--- src/rtl/one_bit_alu_slice_pkg.sv ---
// Shared encodings for the one-bit ALU slice: op field values, control-bit
// positions and the named 4-bit control codes used by the ripple ALU.
package one_bit_alu_pkg;

  localparam logic [1:0] OP_AND  = 2'b00;
  localparam logic [1:0] OP_OR   = 2'b01;
  localparam logic [1:0] OP_ADD  = 2'b10;
  localparam logic [1:0] OP_LESS = 2'b11;

  localparam int CON_AINV = 3;
  localparam int CON_BINV = 2;

  localparam logic [3:0] ALU_AND  = 4'd0;
  localparam logic [3:0] ALU_OR   = 4'd1;
  localparam logic [3:0] ALU_ADD  = 4'd2;
  localparam logic [3:0] ALU_SLT  = 4'd3;
  localparam logic [3:0] ALU_SUB  = 4'd6;
  localparam logic [3:0] ALU_RSUB = 4'd10;
  localparam logic [3:0] ALU_NOR  = 4'd12;
  localparam logic [3:0] ALU_NAND = 4'd13;

  // Bundle of the four values the slice registers each valid cycle.
  typedef struct packed {
    logic result;
    logic set;
    logic carryout;
    logic overflow;
  } alu_out_t;

endpackage

--- src/rtl/one_bit_alu_slice_core.sv ---
// Combinational heart of the slice: operand inversion, full adder and op mux.
// No clock or reset; the top level registers everything this produces.
module one_bit_alu_core
  import one_bit_alu_pkg::*;
(
  input  logic       a,
  input  logic       b,
  input  logic       carryin,
  input  logic       less,
  input  logic [3:0] con,
  output logic       result,
  output logic       set,
  output logic       carryout,
  output logic       overflow
);

  logic a_inv;
  logic b_inv;

  assign a_inv = a ^ con[CON_AINV];
  assign b_inv = b ^ con[CON_BINV];

  // The adder runs for every op so the MSB slice always has set/overflow ready.
  assign set      = a_inv ^ b_inv ^ carryin;
  assign carryout = (a_inv & b_inv) | (a_inv & carryin) | (b_inv & carryin);
  assign overflow = carryin ^ carryout;

  always_comb begin
    result = 1'b0;
    case (con[1:0])
      OP_AND:  result = a_inv & b_inv;
      OP_OR:   result = a_inv | b_inv;
      OP_ADD:  result = set;
      OP_LESS: result = less;
      default: result = 1'b0;
    endcase
  end

endmodule

--- src/rtl/one_bit_alu_slice.sv ---
// Registered one-bit ALU slice with a valid qualifier and one cycle of latency.
// Define ONE_BIT_ALU_SLICE_STICKY_OVF_EN to add a clearable sticky overflow flag.
module one_bit_alu_slice
  import one_bit_alu_pkg::*;
(
  input  logic       clk,
  input  logic       rst_n,
  input  logic       in_valid,
  input  logic       a,
  input  logic       b,
  input  logic       carryin,
  input  logic       less,
  input  logic [3:0] con,
`ifdef ONE_BIT_ALU_SLICE_STICKY_OVF_EN
  input  logic       sticky_clr,
  output logic       sticky_ovf,
`endif
  output logic       out_valid,
  output logic       result,
  output logic       set,
  output logic       carryout,
  output logic       overflow
);

  alu_out_t core_out;
  alu_out_t out_q;

  one_bit_alu_core u_core (
    .a        (a),
    .b        (b),
    .carryin  (carryin),
    .less     (less),
    .con      (con),
    .result   (core_out.result),
    .set      (core_out.set),
    .carryout (core_out.carryout),
    .overflow (core_out.overflow)
  );

  // Data only moves on valid cycles, so garbage on idle inputs never reaches the outputs.
  always_ff @(posedge clk or negedge rst_n) begin
    if (!rst_n) begin
      out_q     <= '0;
      out_valid <= 1'b0;
    end else begin
      out_valid <= in_valid;
      if (in_valid) out_q <= core_out;
    end
  end

  assign result   = out_q.result;
  assign set      = out_q.set;
  assign carryout = out_q.carryout;
  assign overflow = out_q.overflow;

`ifdef ONE_BIT_ALU_SLICE_STICKY_OVF_EN
  // Clear wins over a same-cycle overflow so software never loses a fresh clear.
  always_ff @(posedge clk or negedge rst_n) begin
    if (!rst_n)                                sticky_ovf <= 1'b0;
    else if (sticky_clr)                       sticky_ovf <= 1'b0;
    else if (in_valid && core_out.overflow)    sticky_ovf <= 1'b1;
  end
`endif

endmodule

--- config.mk ---
export PLATFORM = ihp-sg13g2
export DESIGN_NAME = one_bit_alu_slice
export DESIGN_NICKNAME = d
export VERILOG_FILES = /design/src/rtl/one_bit_alu_slice_pkg.sv /design/src/rtl/one_bit_alu_slice_core.sv /design/src/rtl/one_bit_alu_slice.sv
export SDC_FILE = /design/constraint.sdc
export NUM_CORES = 1
export LEC_CHECK = 0
export BUFFER_PORTS_ARGS = -buffer_cell sg13g2_buf_2
export CAP_MARGIN = 15
export CORE_AREA = 20 20 83 86
export CTS_CLUSTER_SIZE = 6
export DETAILED_ROUTE_END_ITERATION = 7
export DIE_AREA = 0 0 103 106
export PLACE_DENSITY = 0.3
export SYNTH_ARGS = -nofsm -noshare
export SYNTH_HDL_FRONTEND = slang
export SYNTH_SLANG_ARGS = --single-unit
--- constraint.sdc ---
create_clock -name clk -period 1.85 [get_ports clk]
set_input_delay 0.2775 -clock clk [delete_from_list [all_inputs] [get_ports clk]]
set_output_delay 0.2775 -clock clk [all_outputs]
set_load 0.1 [all_outputs]
* Yosys cells after proc, flatten, opt, wreduce, memory -nomap -nowiden *
Index checks and enable logic that the tools add are counted.

word-level totals
  bits in registers = 5
  input port bits = 11
  output and inout bits = 5
  logic and storage cells = 21

cells by class
  equal/unequal tests = 3
  mux-type cells = 1
  bitwise logic cells = 11
  reduce and logical (&&, ||, !) cells = 1

operator list
  kind                                                  count
  XOR 1 bit                                             5
  equality test 2 bit (second input constant)           2
  one-hot mux 1 bit (4 select lines)                    1
  AND 1 bit                                             3
  bitwise OR 1 bit                                      3
  equality test 2 x 1 -> 1 bit (second input constant)  1
  logical NOT 2 bit                                     1

* Longest topological paths before layout *
Gate-level depths: netlist (run 1).

  word-level depth = 5
  gate-level depth with buffers = 4
  gate-level depth less buffers = 4

* Hierarchy *
From an unflattened synthesis (run 1), not the netlist that was laid out.

second synthesis, totals
  cell total of the unflattened synthesis = 32
  area total of the unflattened synthesis = 547.9 µm²

modules (own cells, without submodules)
  module             instances  cells each  area each (µm²)  seq. area each (µm²)
  one_bit_alu_slice  1          9           317.5            244.9
  one_bit_alu_core   1          23          230.4            0.0

* Worst setup path before layout (run 1) *
No wires, ideal clock.

  kind = input -> register
  from = in b
  to = reg out_q, in the netlist result
  library setup time = 0.138 ns
  data arrival time = 0.848 ns
  data required time = 1.712 ns
  setup slack = 0.863 ns
  stages = 4
  buffers on the path = 0
  cell sequence = xnor2_1 -> xnor2_1 -> mux2_1 -> a221oi_1

between the ends
  cells in the longest elaborated chain, start to end = 4
  elaborated cells between the ends (all ways) = 6
  those cells by class = mux (1); bitwise (5)

RTL lines
  item                                  line                          RTL
  from (decl)                           one_bit_alu_slice.sv:10       input logic b,
  XOR 1 bit *                           one_bit_alu_slice_core.sv:21  assign b_inv = b ^ con[CON_BINV];
  XOR 1 bit (2 in a row)                one_bit_alu_slice_core.sv:24  assign set = a_inv ^ b_inv ^ carryin;
  one-hot mux 1 bit (4 select lines) *  one_bit_alu_slice_core.sv:30  case (con[1:0])
  to (signal assigned)                  one_bit_alu_slice.sv:47       if (in_valid) out_q <= core_out;
  to (decl)                             one_bit_alu_slice.sv:26       alu_out_t out_q;

Mark *: on every way between the ends. The rest lies on a longest branch, timed or not.
A chain may end at the register's enable or synchronous reset.

* Worst setup path in the final report (run 1) *
Ends and elaborated chain as after synthesis.

==> results of run 1 <==
[final cells by class]
class	count	area, µm²	share of cell area
clock buffers	3	27.2	0.0405
clock inverters	1	5.44	0.00811
inverters	1	5.44	0.00811
multi-input cells	23	252	0.376
flip-flops and latches	5	245	0.365
repair buffers	15	136	0.203
[critical path, cell delays in order]
cell      delay [ps]
buf_2             60
xnor2_1          150
xnor2_1          170
mux2_1           190
a221oi_1         130
[power by group through the flow]
stage / clock (mW) / sequential, mW / combinational [mW]
after global placement: 0 / 0.171 / 0.113
after CTS: 0.0635 / 0.169 / 0.113
after detailed placement: 0 / 0.171 / 0.113
after global routing: 0.0706 / 0.171 / 0.117
final: 0.0616 / 0.169 / 0.111
after floorplan: 0 / 0.227 / 0.0269
[per-layer routing]
metal   up-vias  wire length [µm]  global-route usage
Metal1      139                 -                   -
Metal2      113               527              0.0336
Metal3        0               644              0.0323
Metal4        0                 0                   0
Metal5        -                 0                   0
[placed cells by master, fill, tap and decap left out]
master and n:
dfrbpq_1 5, or2_1 1, xnor2_1 4, o21ai_1 3
a221oi_1 1, nor2_1 4, nand2b_1 1, nand2_1 3
inv_1 2, a21oi_1 2, buf_2 18, or2_2 1
mux2_1 3
[through the flow]
stage / hold slack (ps) / instances / utilization / setup slack (ps) / cell area (µm²)
finish: 269 / 48 / 0.178 / 873 / 671
global route: 261 / 48 / 0.178 / 795 / 671
floorplan: 310 / 29 / - / 863 / 503
detailed placement: 287 / 44 / 0.169 / 714 / 639
CTS: 271 / 48 / 0.178 / 867 / 671
global placement: 289 / 44 / 0.169 / 702 / 639
[final timing paths]
path / from / endpoint / slack, ps
setup / recovery: b / result / 870
hold / removal: in_valid / out_valid / 270
setup reg to reg: result / result / 1400
hold reg to reg: overflow / overflow / 300
max in group asynchronous: rst_n / set / 1480
min in group asynchronous: rst_n / carryout / 350
[cell families after synthesis]
logic type / after synthesis
DFF: 5
AOI/OAI and AO/OA: 6
xor gates and xnor gates: 4
buffers and inverters: 1
muxes: 3
and+or+nand+nor: 10
[flip-flops by register name, indices dropped and copies added, names as in the netlist]
signal	flops
carryout	1
out_valid	1
overflow	1
result	1
set	1
==> results.txt, run 1 <==
DIE AREA: 0.0109 mm²
final setup vio count: 0
height of the die: 106 µm
R2R depth: 2
post-synthesis compound-gate area fraction: 0.119
top cells by area, synth: dfrbpq_1 49%, xnor2_1 12%, mux2_1 11%, nor2_1 5.8%, o21ai_1 5.4%
total wire length: 1.17 mm
post-synth top area share: 0.487
Worst VDD drop: 0.000626 V
latest clock arrival within the worst-skew pair: 140 ps
die width: 103 µm
clock share of power: 0.180
Commonest cells post-synth: 5 x dfrbpq_1, 4 x nor2_1, 4 x xnor2_1
routed vias/inst: 5.25
tap cells: 0
Yosys warnings: 1
PortBufs: 15
Vias: 252
# IOs: 16
total CTS buffers: 3
DRT Pass-1 Iters: 2
Post-synth top flop: dfrbpq_1
sequential area share after synthesis: 0.487
vias in the first global route: 288
Max-Slew Margin vs Limit: 0.909
Clock transition at path regs: 40 ps
final worst-path cycle share: 0.528
Syn Area/Cell: 17.3 µm²
Starting DRT DRC Count: 18
largest net degree at the start of global routing: 8
Sw Pwr: 0.113 mW
combinational cell fraction of total power: 0.325
Worst Skew: 0 ps
RSZ-0062 raised after global routing: false
Hold Path Depth: 1
Yosys reg bits: 5
GRT Residual Overflow: 0
max-fanout violation count: 0
Core Region: 0.00377 mm²
cts hold-fix bufs: 0
xor/xnor share of the synthesized area: 0.116
cell-internal power: 0.229 mW
PD cells: 509 mW/mm²
crit path launch type: primary input
max-cap viol count: 0
Hold Violations, Final: 0
Routed Antenna Nets: 0
Sw Share: 0.330
crit end category: flop
# DRC: 0
Distinct cells, synth: 12
CTS root buffer: buf_2
largest family of logic cells by synthesized area: simple AND/OR/NAND/NOR gates
CP arrival: 980 ps
Routed wire per std cell: 24.4 µm
Power Total: 0.342 mW
Seq pwr share: 0.494
Clock Sinks: 5
share of cells above drive strength 1: 0.396
Crit path required time: 1850 ps
simple-gate share of the synthesized area: 0.159
area delta synth->final: 33.6%
largest area contributor in the netlist: dfrbpq_1
row cnt: 16
gr usage total: 0.0165
n_diodes: 0
max-slew violation count: 0
first-pass GRT wire length: 1.82 mm
H-tree levels: 1
Longest Clk Path Bufs: 2
initial antenna violation count: 0
CTS tree: done
Mapped Nets: 40
synthesized area: 503 µm²
RePlAce Congestion: 0.495
hold crit path type: in -> reg
critical path peak fanout: 4
crit path kind: in -> reg
Initial Utilization: 0.133
count leader, synth: dfrbpq_1
mux contribution to synthesized area: 0.108
outcome: complete, no violations
fill count: 285
min Tclk post-route: 977 ps
Mapped Cells: 29
total negative slack: 0 ps
Worst Max-Slew Pin Slew: 229 ps
Pleak: 195 nW
Setup Buffers After CTS: 0
Nets: 60
Max Fclk: 1.02 GHz
PostCTS Resize Cnt: 0
No activity file was read; power rests on OpenSTA's default activity.
==> run 2: changes to the inputs <==
- ABC_AREA: default -> 1
- clock period: 1.85 -> 1.01 ns (I/O delays scaled with it)
==> results.txt, run 2 <==
outcome: complete, no violations
max-cap viol count: 0 (unchanged)
Routed wire per std cell: 20.1 µm (-17%)
dpl hpwl: 1.03 mm
Yosys warnings: 1 (unchanged)
synthesized area: 577 µm² (+15%)
Hold Path Depth: 1 (unchanged)
Yosys reg bits: 5 (unchanged)
final hold slack: 141 ps (-128 ps)
cts hold-fix bufs: 0 (unchanged)
Mapped Cells: 42 (+45%)
CP top delay family: buffers and inverters
fill count: 291 (+2.1%)
total wire length: 1.23 mm (+4.9%)
min Tclk post-route: 708 ps
Core Region: 0.00377 mm² (unchanged)
share of cells above drive strength 1: 0.475 (+0.0796)
Max Fclk: 1.41 GHz
latest clock arrival within the worst-skew pair: 140 ps (about the same)
Commonest cells post-synth: 6 x inv_1, 6 x nand2_1, 5 x dfrbpq_1
tap cells: 0 (unchanged)
total negative slack: 0 ps (unchanged)
Starting DRT DRC Count: 8 (-10)
die width: 103 µm (unchanged)
DR WL Metal4: 1 µm (+1 µm)
CTS root buffer: buf_2
delay of the slowest cell on the worst path: 220 ps (+30 ps)
total CTS buffers: 3 (unchanged)
Buf/Inv on CP: 1 (unchanged)
CP arrival: 560 ps (-420 ps)
sequential area share after synthesis: 0.425 (-0.0628)
# IOs: 16 (unchanged)
Syn Area/Cell: 13.7 µm² (-21%)
Worst Max-Slew Pin Slew: 220 ps (-9.01 ps)
area delta synth->final: 29.2%
PD cells: 784 mW/mm² (+54%)
Longest Clk Path Bufs: 2 (unchanged)
max-fanout violation count: 0 (unchanged)
R2R depth: 2 (unchanged)
Vias: 303 (+20%)
hold crit path type: in -> reg
largest net degree at the start of global routing: 8 (unchanged)
Routed Antenna Nets: 0 (unchanged)
Mapped Nets: 53 (+33%)
max-slew violation count: 0 (unchanged)
PortBufs: 15 (unchanged)
Setup Buffers After CTS: 0 (unchanged)
Initial Utilization: 0.153 (+0.0197)
CTS tree: done
critical path peak fanout: 2 (-2)
most common cell after layout, fill and taps aside: buf_2
Critical Path, Cell by Cell: buf_2
Hold Violations, Final: 0 (unchanged)
fin worst setup slack: 302 ps (-571 ps)
Nets: 73 (+22%)
RSZ-0062 raised after global routing: false
slowest cell on the critical path: buf_2
Stages on worst setup path: 1 (-4)
crit path kind: reg -> out
routed wl Metal3: 804 µm (+25%)
Max-Slew Margin vs Limit: 0.912 (+0.00360)
crit end category: output pin
DIE AREA: 0.0109 mm² (unchanged)
row cnt: 16 (unchanged)
Crit path required time: 860 ps (-990 ps)
H-tree levels: 1 (unchanged)
vias in the first global route: 333 (+16%)
n_diodes: 0 (unchanged)
first-pass GRT wire length: 2.00 mm (+9.9%)
initial antenna violation count: 0 (unchanged)
Post-synth top flop: dfrbpq_1
Worst Skew: 0 ps (unchanged)
DP Worst Slack: 204 ps (-510 ps)
crit path launch type: flop
wl on Metal2: 424 µm (-20%)
final setup vio count: 0 (unchanged)
Layout Utilization: 0.198 (+0.0197)
Clock Sinks: 5 (unchanged)
Highest Signal Layer: Metal4
largest area contributor in the netlist: dfrbpq_1
gr usage total: 0.0178 (+0.00135)
# DRC: 0 (unchanged)
PostCTS Resize Cnt: 0 (unchanged)
GRT Residual Overflow: 0 (unchanged)
final worst-path cycle share: 0.701
Distinct cells, synth: 15 (+3)
post-synth top area share: 0.425 (-0.0628)
top cells by area, synth: dfrbpq_1 42%, a21oi_2 10%, nand2_1 7.5%, inv_1 5.7%, nand2_2 5.7%
Clock transition at path regs: 40 ps (about the same)
height of the die: 106 µm (unchanged)
Worst VDD drop: 0.00107 V (+71%)
Pleak: 189 nW (-3.2%)
routed vias/inst: 4.97 (-5.4%)
DRT Pass-1 Iters: 2 (unchanged)
commonest non-fill, non-tap cells in the layout: 18 x buf_2, 7 x inv_1, 6 x nand2_1, 5 x dfrbpq_1, 4 x a21oi_2
RePlAce Congestion: 0.522 (+5.5%)
## run 2: cell types whose count changed after synthesis, sizes merged, moves of 2 or more
| cell | before | now |
|---|---|---|
| inv | 1 | 9 |
| nand2 | 3 | 9 |
| a21oi | 2 | 5 |
| mux2 | 3 | 0 |
| nand3 | 0 | 3 |
| xnor2 | 4 | 1 |
| or2 | 2 | 0 |
## run 2: final cells by class
cell class | count | area, µm² | area share
multi-input cells | 28 | 278 | 0.372
repair buffers | 15 | 136 | 0.182
clock buffers | 3 | 27.2 | 0.0365
inverters | 9 | 54.4 | 0.0730
flip-flops and latches | 5 | 245 | 0.328
clock inverters | 1 | 5.44 | 0.00730
## run 2: logic make-up (layout without fill, tap and decap cells)
| kind of cell | count (synthesis) | count (layout) | synth area share |
|---|---|---|---|
| DFF | 5 | 5 | 0.425 |
| and+or+nand+nor | 18 | 18 | 0.267 |
| AOI/OAI and AO/OA | 8 | 8 | 0.164 |
| buffers and inverters | 9 | 28 | 0.0943 |
| xor gates and xnor gates | 2 | 2 | 0.0503 |
## run 2: stage by stage
stage / cell area (µm²) / instances / power, mW
detailed placement: 713 / 57 / 0.477
CTS: 746 / 61 / 0.591
floorplan: 577 / 42 / 0.430
global placement: 713 / 57 / 0.479
global route: 746 / 61 / 0.617
finish: 746 / 61 / 0.585
## run 2: path summary, 6_finish.rpt
check                      startpoint   endpoint  slack (ps)
min in group asynchronous       rst_n  out_valid         230
hold / removal               in_valid  out_valid         140
max in group asynchronous       rst_n     result         760
setup / recovery             overflow   overflow         300
setup reg to reg             overflow   overflow         580
hold reg to reg              carryout   carryout         300
## run 2: power breakdown
group / internal, mW / switching [mW]
clock: 0.0612 / 0.0509
sequential: 0.291 / 0.00715
combinational: 0.0448 / 0.130
total: 0.397 / 0.188
## run 2: metal layers
layer	vias up	track usage
Metal4	0	0
Metal2	130	0.0326
Metal3	2	0.0375
Metal5	-	0
Metal1	171	-
==> run 3: changes to the inputs <==
- ABC_AREA: 1 -> 0
- clock period: 1.01 -> 0.8 ns (I/O delays scaled with it)
==> results.txt, run 3 (synthesized netlist as in run 1, its figures left out) <==
latest clock arrival within the worst-skew pair: 140 ps (about the same)
Max Fclk: 1.39 GHz
hold crit path type: in -> reg
Worst Skew: 0 ps (unchanged)
FF/Latch Area: 245 µm² (unchanged)
CP arrival: 730 ps (+170 ps)
Hold Path Depth: 1 (unchanged)
gr usage total: 0.0183 (+0.000482)
# DRC: 0 (unchanged)
hold_sp: in_valid
largest net degree at the start of global routing: 8 (unchanged)
DRT Pass-1 Iters: 2 (unchanged)
die width: 103 µm (unchanged)
max-cap viol count: 0 (unchanged)
commonest non-fill, non-tap cells in the layout: 18 x buf_2, 5 x dfrbpq_1, 4 x xnor2_1, 4 x nor2_1, 4 x buf_1
initial antenna violation count: 0 (unchanged)
Vias: 253 (-17%)
cell-internal power: 0.535 mW (+35%)
Starting DRT DRC Count: 15 (+7)
row cnt: 16 (unchanged)
hold endpoint: out_valid
clock share of power: 0.178 (-0.014)
Seq pwr share: 0.489 (-0.021)
Hold Violations, Final: 0 (unchanged)
Worst Max-Slew Pin Slew: 218 ps (-1.51 ps)
Initial Utilization: 0.133 (-0.0197)
Setup Buffers After CTS: 0 (unchanged)
critical path peak fanout: 2 (unchanged)
Core Region: 0.00377 mm² (unchanged)
n_diodes: 0 (unchanged)
RSZ-0062 raised after global routing: false
dpl hpwl: 1.04 mm (+0.35%)
crit path launch type: primary input
Sw Pwr: 0.262 mW (+40%)
H-tree levels: 1 (unchanged)
PD cells: 1140 mW/mm² (+45%)
Routed Antenna Nets: 0 (unchanged)
fin worst setup slack: 80.6 ps (-221 ps)
crit end category: flop
DP Worst Slack: -80.9 ps (-285 ps)
Sw Share: 0.328 (+0.00769)
GRT Residual Overflow: 0 (unchanged)
CP top delay family: XOR/XNOR gates
outcome: complete, no violations
first-pass GRT wire length: 1.97 mm (-1.4%)
most used cell, CP: xnor2_1
DR WL Metal4: 0 µm (-100%)
final setup vio count: 0 (unchanged)
Critical R2R Launch: result
area delta synth->final: 39.4%
tap cells: 0 (unchanged)
share of cells above drive strength 1: 0.365 (-0.110)
CTS tree: done
Pleak: 194 nW (+2.9%)
max-slew violation count: 0 (unchanged)
slowest cell on the critical path: mux2_1
PortBufs: 15 (unchanged)
Crit path required time: 810 ps (-50 ps)
# IOs: 16 (unchanged)
vias in the first global route: 304 (-8.7%)
R2R depth: 2 (unchanged)
final worst-path cycle share: 0.899
Max-Slew Margin vs Limit: 0.913 (about the same)
crit path kind: in -> reg
flop2flop setup slack: 360 ps (-220 ps)
Nets: 64 (-12%)
routed wl Metal3: 666 µm (-17%)
Clock transition at path regs: 40 ps (about the same)
RePlAce Congestion: 0.501 (-4.0%)
PostCTS Resize Cnt: 0 (unchanged)
routed vias/inst: 4.87 (-2.1%)
height of the die: 106 µm (unchanged)
min Tclk post-route: 719 ps
total CTS buffers: 3 (unchanged)
most common cell after layout, fill and taps aside: buf_2
total wire length: 1.21 mm (-1.8%)
delay of the slowest cell on the worst path: 190 ps (-30 ps)
Buf/Inv on CP: 1 (unchanged)
worst r2r dst: result
Routed wire per std cell: 23.2 µm (+15%)
Critical Path, Cell by Cell: buf_2 > xnor2_1 > xnor2_1 > mux2_1 > a221oi_1
cts hold-fix bufs: 0 (unchanged)
combinational cell fraction of total power: 0.332 (+0.034)
fill count: 278 (-4.5%)
Clock Sinks: 5 (unchanged)
Longest Clk Path Bufs: 2 (unchanged)
wl on Metal2: 541 µm (+28%)
Multi-input gate area: 252 µm² (-9.2%)
Power Total: 0.797 mW (+36%)
Worst VDD drop: 0.00381 V (+260%)
CTS root buffer: buf_2
DIE AREA: 0.0109 mm² (unchanged)
max-fanout violation count: 0 (unchanged)
run 3: how the worst max path moves through the flow:
stage / start / endpoint / slack, ps / depth (start not counted)
6_report: b / result / 80 / 5
5_1_grt: b / result / 30 / 5
4_1_cts: b / result / 70 / 5
3_5_place_dp: b / result / -80 / 5
3_3_place_gp: b / result / -90 / 5
2_1_floorplan: b / result / -30 / 4
run 3: final cells by class:
type / count / share of cell area
multi-input combinational: 23 / 0.360
sequential: 5 / 0.350
timing repair buffer: 19 / 0.236
clock buffer: 3 / 0.0389
clock inverter: 1 / 0.00777
inverter: 1 / 0.00777
run 3: power by group through the flow:
stage	clock (mW)	combinational (mW)	sequential [mW]
6_report	0.142	0.265	0.390
5_1_grt	0.164	0.284	0.394
4_1_cts	0.151	0.270	0.391
3_5_place_dp	0	0.269	0.395
3_3_place_gp	0	0.270	0.395
2_1_floorplan	0	0.0622	0.525
run 3: through the flow:
| step | utilization | std cells | area [µm²] | TNS (ps) | hold slack, ps |
|---|---|---|---|---|---|
| 2_1_floorplan | - | 29 | 503 | -29.1 | 152 |
| 3_3_place_gp | 0.177 | 48 | 668 | -197 | 272 |
| 3_5_place_dp | 0.177 | 48 | 668 | -195 | 265 |
| 4_1_cts | 0.186 | 52 | 700 | 0 | 112 |
| 5_1_grt | 0.186 | 52 | 700 | 0 | 108 |
| 6_report | 0.186 | 52 | 700 | 0 | 113 |
run 3: layer usage:
metal | vias to the layer above | share of wire | track usage
Metal4 | 0 | 0 | 0
Metal2 | 106 | 0.45 | 0.0377
Metal3 | 0 | 0.55 | 0.0355
Metal5 | - | 0 | 0
Metal1 | 147 | - | -
